--- src/rtl/deposit_pkg.sv ---
// Shared types and helpers for the deposit bank: per-channel state encoding
// and the channel-select width calculation.
package deposit_pkg;

    // Per-channel override state.
    typedef enum logic [1:0] {
        CH_IDLE = 2'd0,
        CH_DEP  = 2'd1,
        CH_FRC  = 2'd2
    } ch_state_t;

    // Width of a channel index; a single channel still needs a 1-bit select.
    function automatic int calc_cw(input int n);
        if (n > 1) begin
            return $clog2(n);
        end else begin
            return 1;
        end
    endfunction

endpackage

--- src/rtl/deposit_cell.sv ---
// One channel of the deposit bank. A reg channel holds a single stored value;
// a net channel keeps the driver value separately so that q can return to it
// when a deposit is overwritten or a force is released.
module deposit_cell
    import deposit_pkg::*;
#(
    parameter int W      = 8,
    parameter bit IS_NET = 1'b0
) (
    input  logic         clk,
    input  logic         rst_n,
    input  logic         wr_en,
    input  logic [W-1:0] wr_data,
    input  logic         dep_en,
    input  logic [W-1:0] dep_data,
    input  logic         frc_en,
    input  logic         rel_en,
    input  logic [W-1:0] frc_data,
    output logic [W-1:0] q,
    output logic         dep_pending,
    output logic         frc_active
);

    ch_state_t    state_q, state_d;
    logic [W-1:0] val_q, val_d;
    logic [W-1:0] drv_q, drv_d;

    // Next-state resolution: force beats release beats deposit beats write.
    always_comb begin
        state_d = state_q;
        val_d   = val_q;
        drv_d   = drv_q;

        // A net's driver keeps tracking writes in every state, even when forced.
        if (IS_NET && wr_en) begin
            drv_d = wr_data;
        end else begin
            drv_d = drv_q;
        end

        if (frc_en) begin
            state_d = CH_FRC;
            val_d   = frc_data;
        end else begin
            case (state_q)
                CH_FRC: begin
                    if (rel_en) begin
                        state_d = CH_IDLE;
                        // A net snaps back to its driver; a reg keeps the forced value.
                        if (IS_NET) begin
                            val_d = drv_d;
                        end else begin
                            val_d = val_q;
                        end
                    end else begin
                        state_d = state_q;
                        val_d   = val_q;
                    end
                end
                CH_IDLE, CH_DEP: begin
                    if (dep_en) begin
                        state_d = CH_DEP;
                        val_d   = dep_data;
                    end else if (wr_en) begin
                        // A pending deposit on a net survives a write that does
                        // not change the driver value.
                        if (!IS_NET || (state_q == CH_IDLE) || (wr_data != drv_q)) begin
                            state_d = CH_IDLE;
                            val_d   = wr_data;
                        end else begin
                            state_d = state_q;
                            val_d   = val_q;
                        end
                    end else begin
                        state_d = state_q;
                        val_d   = val_q;
                    end
                end
                default: begin
                    state_d = CH_IDLE;
                    val_d   = val_q;
                end
            endcase
        end
    end

    // Channel state, visible value and driver value registers.
    always_ff @(posedge clk or negedge rst_n) begin
        if (!rst_n) begin
            state_q <= CH_IDLE;
            val_q   <= '0;
            drv_q   <= '0;
        end else begin
            state_q <= state_d;
            val_q   <= val_d;
            drv_q   <= drv_d;
        end
    end

    assign q           = val_q;
    assign dep_pending = (state_q == CH_DEP);
    assign frc_active  = (state_q == CH_FRC);

endmodule

--- src/rtl/deposit_bank.sv ---
// Bank of N deposit/force channels. The top only decodes the shared deposit
// and force/release requests onto per-channel strobes; all state lives in
// the per-channel cells.
module deposit_bank
    import deposit_pkg::*;
#(
    parameter int         W        = 8,
    parameter int         N        = 4,
    parameter logic [N-1:0] NET_MASK = '0,
    localparam int        CW       = calc_cw(N)
) (
    input  logic           clk,
    input  logic           rst_n,
    input  logic [N-1:0]   wr_en,
    input  logic [N*W-1:0] wr_data,
    input  logic           dep_en,
    input  logic [CW-1:0]  dep_ch,
    input  logic [W-1:0]   dep_data,
    input  logic           frc_en,
    input  logic           rel_en,
    input  logic [CW-1:0]  frc_ch,
    input  logic [W-1:0]   frc_data,
    output logic [N*W-1:0] q,
    output logic [N-1:0]   dep_pending,
    output logic [N-1:0]   frc_active
);

    logic         dep_ok_s;
    logic         frc_ok_s;
    logic [N-1:0] dep_sel_s;
    logic [N-1:0] frc_sel_s;
    logic [N-1:0] rel_sel_s;

    // Out-of-range channel selects are dropped entirely.
    always_comb begin
        dep_ok_s = 1'b0;
        frc_ok_s = 1'b0;
        if (int'(dep_ch) < N) begin
            dep_ok_s = dep_en;
        end else begin
            dep_ok_s = 1'b0;
        end
        if (int'(frc_ch) < N) begin
            frc_ok_s = 1'b1;
        end else begin
            frc_ok_s = 1'b0;
        end
    end

    for (genvar i = 0; i < N; i++) begin : g_ch
        localparam logic [CW-1:0] IDX = CW'(i);

        assign dep_sel_s[i] = dep_ok_s && (dep_ch == IDX);
        assign frc_sel_s[i] = frc_ok_s && frc_en && (frc_ch == IDX);
        assign rel_sel_s[i] = frc_ok_s && rel_en && (frc_ch == IDX);

        deposit_cell #(
            .W      (W),
            .IS_NET (NET_MASK[i])
        ) u_cell (
            .clk         (clk),
            .rst_n       (rst_n),
            .wr_en       (wr_en[i]),
            .wr_data     (wr_data[i*W +: W]),
            .dep_en      (dep_sel_s[i]),
            .dep_data    (dep_data),
            .frc_en      (frc_sel_s[i]),
            .rel_en      (rel_sel_s[i]),
            .frc_data    (frc_data),
            .q           (q[i*W +: W]),
            .dep_pending (dep_pending[i]),
            .frc_active  (frc_active[i])
        );
    end

endmodule

--- config.mk ---
export PLATFORM = ihp-sg13g2
export DESIGN_NAME = deposit_bank
export DESIGN_NICKNAME = d
export VERILOG_FILES = /design/src/rtl/deposit_pkg.sv /design/src/rtl/deposit_cell.sv /design/src/rtl/deposit_bank.sv
export SDC_FILE = /design/constraint.sdc
export NUM_CORES = 1
export LEC_CHECK = 0
export ABC_CLOCK_PERIOD_IN_PS = 1700
export BUFFER_PORTS_ARGS = -buffer_cell sg13g2_buf_1
export CAP_MARGIN = 20
export CORE_ASPECT_RATIO = 0.8
export CORE_UTILIZATION = 40
export DETAILED_ROUTE_END_ITERATION = 8
export GPL_TIMING_DRIVEN = 0
export PLACE_DENSITY = 0.66
export SYNTH_ARGS = -nofsm -noshare
export SYNTH_HDL_FRONTEND = slang
export SYNTH_SLANG_ARGS = --single-unit
--- constraint.sdc ---
create_clock -name clk -period 1.7 [get_ports clk]
set_input_delay 0.34 -clock clk [delete_from_list [all_inputs] [get_ports clk]]
set_output_delay 0.34 -clock clk [all_outputs]
set_load 0.005 [all_outputs]
== Yosys cells after proc, flatten, opt, wreduce, memory -nomap -nowiden ==
Index checks and enable logic that the tools add are counted.

* Bits in registers: 40
* Bits of input ports: 61
* Output and inout port bits: 40
* Logic and storage cells: 104

* Eq/ne operators: 22
* Muxes and demuxes: 36
* Reductions and logical operators: 38

{| class="wikitable"
|+ Operators with widths
! cell !! count
|-
| 8-bit two-way mux || 16
|-
| 2-bit two-way mux || 16
|-
| 2-bit equality test (second input constant) || 8
|-
| 4-bit by 2-bit != test with 1-bit output (second input constant) || 4
|-
| 2-bit one-hot mux with 2 select lines || 4
|-
| 2-bit AND reduction || 8
|-
| 2-bit by 1-bit equality test with 1-bit output (second input constant) || 6
|-
| 1-bit logical AND || 12
|-
| 2-bit zero test || 6
|-
| 3-bit by 1-bit != test with 1-bit output (second input constant) || 4
|-
| 3-bit nonzero test || 4
|-
| 2-bit nonzero test || 4
|-
| 2-bit OR reduction || 4
|}

== Logic depth before layout (Yosys ltp) ==
* Word-level depth: 5
* Gate-level depth with buffers: 6

== By module ==
A second synthesis with hierarchy kept.

* Cells, all modules: 285
* Area total of the unflattened synthesis: 4709.9 um2

{| class="wikitable"
|+ By module, submodules not included
! module !! times used !! cells each !! area each (um2)
|-
| deposit_cell || 4 || 67 || 1133.9
|-
| deposit_bank || 1 || 17 || 174.2
|}

== Worst setup path before layout ==
No wires, ideal clock.

* Path type: input port to flip-flop
* Start point: in dep_ch[1]
* End point: reg g_ch[0].u_cell.val_q[0]
* Setup time: 135 ps
* Data arrival time: 857 ps
* Required time: 1565 ps
* Slack: 708 ps
* Cell stages on the path: 6
* Path buffers: 2
* Cell sequence: nand2b_1 > buf_8 > or2_1 > buf_4 > o21ai_1 > a221oi_1

* Word-level cells in the longest chain between the ends: 5

{| class="wikitable"
|+ Ends and longest elaborated chain
! what !! line !! source
|-
| start, declared || deposit_bank.sv:17 || <nowiki>input logic [CW-1:0] dep_ch,</nowiki>
|-
| 2-bit zero test (*) || deposit_bank.sv:53 || <nowiki>assign dep_sel_s[i] = dep_ok_s && (dep_ch == IDX);</nowiki>
|-
| 1-bit logical AND (*) || deposit_bank.sv:53 ||
|-
| 8-bit two-way mux || deposit_cell.sv:61 || <nowiki>if (dep_en) begin</nowiki>
|-
| 8-bit two-way mux || deposit_cell.sv:45 || <nowiki>case (state_q)</nowiki>
|-
| 8-bit two-way mux || deposit_cell.sv:41 || <nowiki>if (frc_en) begin</nowiki>
|-
| end signal, assigned || deposit_cell.sv:95 || <nowiki>val_q <= val_d;</nowiki>
|-
| end, declared || deposit_cell.sv:25 || <nowiki>logic [W-1:0] val_q, val_d;</nowiki>
|}

Every way passes the cells marked *; elsewhere a longest branch is shown, timed or not. The select of a mux whose other input is x is not followed.
A chain may end at the register's enable or synchronous reset.

== Worst setup path after layout ==
* Start point: in dep_ch[0]
* End point: reg g_ch[1].u_cell.val_q[6]

* Word-level cells in the longest chain between the ends: 5

{| class="wikitable"
|+ Ends and longest elaborated chain
! what !! line
|-
| 2-bit by 1-bit equality test with 1-bit output (*) || deposit_bank.sv:53
|-
| 1-bit logical AND (*) || deposit_bank.sv:53
|-
| 8-bit two-way mux || deposit_cell.sv:61
|-
| 8-bit two-way mux || deposit_cell.sv:45
|-
| 8-bit two-way mux || deposit_cell.sv:41
|-
| end signal, assigned || deposit_cell.sv:95
|-
| end, declared || deposit_cell.sv:25
|}

Marked as above.

==> impl_results.md <==
- Via density: ~6.3
- Multi-input logic area: 0.00211 mm2
- Synth unique cells: 21
- Chip height: 131 um
- CP bufs+invs: 5
- Core area: approximately 0.011 mm2
- Metal3 wire length: approximately 6800 um
- Initial antenna violation count: 0
- Post-CTS Hold Fix Bufs: 0
- Setup bufs post-CTS: 0
- Synth Area per Inst: ~15 um2
- PortBufs: 95
- Post-cts sizing count: 0
- Width of the die: roughly 150 um
- Final nets: between 400 and 500
- Post-synth top area share: 0.428
- Min Tclk post-route: 1.36 ns
- # diodes: 0
- Area growth syn-to-layout: 22.5%
- Run status: complete, no violations
- Hpwl dp: between 10000 and 15000 um
- Util after Layout: 0.519
- Highest-delay cell along the critical path: a221oi_1
- DP Area: 0.00548 mm2
- Worst path required time: approximately 1.8 ns
- Crit path DAT: approximately 1.4 ns
- Layout Cell Area excl Fill: about 0.0056 mm2
- Initial Utilization: 0.424
- Tapcells: 0
- Final-report max-slew violation count: 0
- Gr ovfl total: 0
- WL final: ~13000 um
- Cell taking the most area after synthesis: dfrbpq_1
- Startpoint types: input port
- Cell row count: 24
- RSZ-0062 raised after global routing: false
- Critical path type: in2reg
- CTS tree: built
- Setup-failing EPs final: 0
- Hold WS: 0.338 ns
- Clk buf depth: 2
- Die area: just over 0.02 mm2
- Layout cell share with drive strength beyond 1: 0.0862
- Synthesized area: about 0.0046 mm2
- Sequential share of the synthesized area: 0.428
- Metal2 wire length: approximately 6000 um
- Crit path capture type: register
- Register area: ~0.0020 mm2
- Fill cells: 634
- RePlAce Congestion: 0.579
- Cts bufs inserted: 9
- Vias in the first global route: around 2.8k
- Critical-path cell list: buf_1 -> nand3b_1 -> buf_4 -> buf_1 -> buf_4 -> buf_1 -> nand3b_1 -> o21ai_1 -> a221oi_1
- Final worst-path cycle share: 0.802
- Worst-Skew Late Latency: approximately 0.23 ns
- Final Hold Fails: 0
- Worst min-delay path class: reg2reg
- Clk slew on worst S/H paths: around 0.040 ns
- Lkg Pwr: 356 nW
- Post-synthesis xor/xnor area fraction: 0
- Avg WL per Cell: slightly above 30 um
- First DRT Iteration DRCs: ~160
- Ranking of synthesized cells by area: dfrbpq_1 43%, a221oi_1 10%, o21ai_1 9.1%
- Fmax: 734 MHz
- Largest family of logic cells by synthesized area: simple AND/OR/NAND/NOR gates
- Worst-Margin Slew: between 0.2 and 0.25 ns
- Drt pass-1 iters: 4
- Syn nets: about 360
- Cells after Synth: 296
- Critical path's top delay family: buffers and inverters
- Setup WS post-layout: around 0.34 ns
- Vias: ~2.7k
- Drt drc: 0
- Delay of the slowest critical-path stage: around 0.17 ns
- Total clock sinks: 40
- Setup TNS: 0 ns
- # H-tree levels: 3
- WL Metal4: approximately 440 um
- Antenna Nets Post-Route: 0
- Post-Route Skew: between 0.005 and 0.006 ns
- Max-fanout violation count: 0
- Largest net degree at the start of global routing: 9
- Multiplexer area fraction after synthesis: 0
- I/O pins: roughly 100
- Pwr dens: ~450 mW/mm2
- Simple-gate area share of the yosys netlist: 0.252
- Worst vdd ir: approximately 0.0076 V
- Post-synthesis register bit count: 40
- Slew margin rel.: 0.902
- Compound-Gate Fraction of Synth Area: 0.209
- Place WS: around 0.12 ns
- Max_cap viols: 0
- CP most frequent cell: buf_1
- First-pass GRT wire length: between 15000 and 20000 um
- Overall routing resource usage: 0.0893
- Crit Path Max Fanout: 8
- Clock root cell: buf_4
- Uppermost routed layer: Metal4
- Ys Warns: 1
cells by family after synthesis:
kind of cell	after synthesis
buffers and inverters	47
AOI/OAI and AO/OA	84
and+or+nand+nor	125
DFF	40
worst paths after layout:
check                      cells past startpoint                        end  slack (ns)                       from
max                                            9        g_ch[1].u_cell.q[6]        0.34                  dep_ch[0]
min                                            2        g_ch[3].u_cell.q[2]        0.34        g_ch[3].u_cell.q[2]
max reg2reg                                    5        g_ch[0].u_cell.q[3]        0.82  g_ch[0].u_cell.state_q[1]
min reg2reg                                    2        g_ch[3].u_cell.q[2]        0.34        g_ch[3].u_cell.q[2]
max in group asynchronous                      3        g_ch[1].u_cell.q[4]        0.85                      rst_n
min in group asynchronous                      2  g_ch[0].u_cell.state_q[0]        0.53                      rst_n
Yosys cell counts (all sizes together):
master,n
nor2,56
o21ai,46
dfrbpq,40
a221oi,32
buf,32
nand3b,27
inv,15
nor2b,15
nor3,8
a21o,6
and2,6
nand2b,4
nand2,3
nand3,3
or2,2
and3,1
through the flow:
stage               cells  total power, mW
floorplan             296             1.84
global placement      391             2.09
detailed placement    420             2.12
CTS                   429             2.53
global route          429             2.63
finish                429             2.51
routing by layer:
layer,GRT usage,vias up
Metal4,0,0
Metal3,0.159,82
Metal2,0.202,1255
Metal1,-,1347
Metal5,0,-
cell usage in the layout (no fill, tap or decap), types with 6 or more instances in the layout:
| cell | instances |
|---|---|
| nor3_1 | 8 |
| inv_1 | 15 |
| nand3b_1 | 27 |
| buf_4 | 21 |
| nor2_1 | 52 |
| nor2b_1 | 12 |
| o21ai_1 | 46 |
| buf_8 | 6 |
| and2_1 | 6 |
| a221oi_1 | 32 |
| buf_1 | 135 |
| a21o_1 | 6 |
| dfrbpq_1 | 40 |
power by group:
part / internal (mW) / total [mW] / switching, mW
logic: 0.256 / 0.543 / 0.288
registers: 1.49 / 1.56 / 0.0696
clock network: 0.194 / 0.410 / 0.216
total: 1.94 / 2.51 / 0.573
flip-flops by register name (all words and copies together), names as in the netlist:
register,flops
g_ch.u_cell.state_q,8
g_ch.u_cell.q,32
final cells by class:
cell class,count,area share
plain buffers,32,0.0754
multi-input cells,209,0.377
repair buffers,124,0.161
flip-flops and latches,40,0.350
inverters,15,0.0146
clock buffers,9,0.0233
worst min-delay path, cell delays in order, from the launching register on:
cell and delay, ns:
dfrbpq_1 0.18, nor2_1 0.06, a221oi_1 0.06
Power figures use the tool's default switching activity.
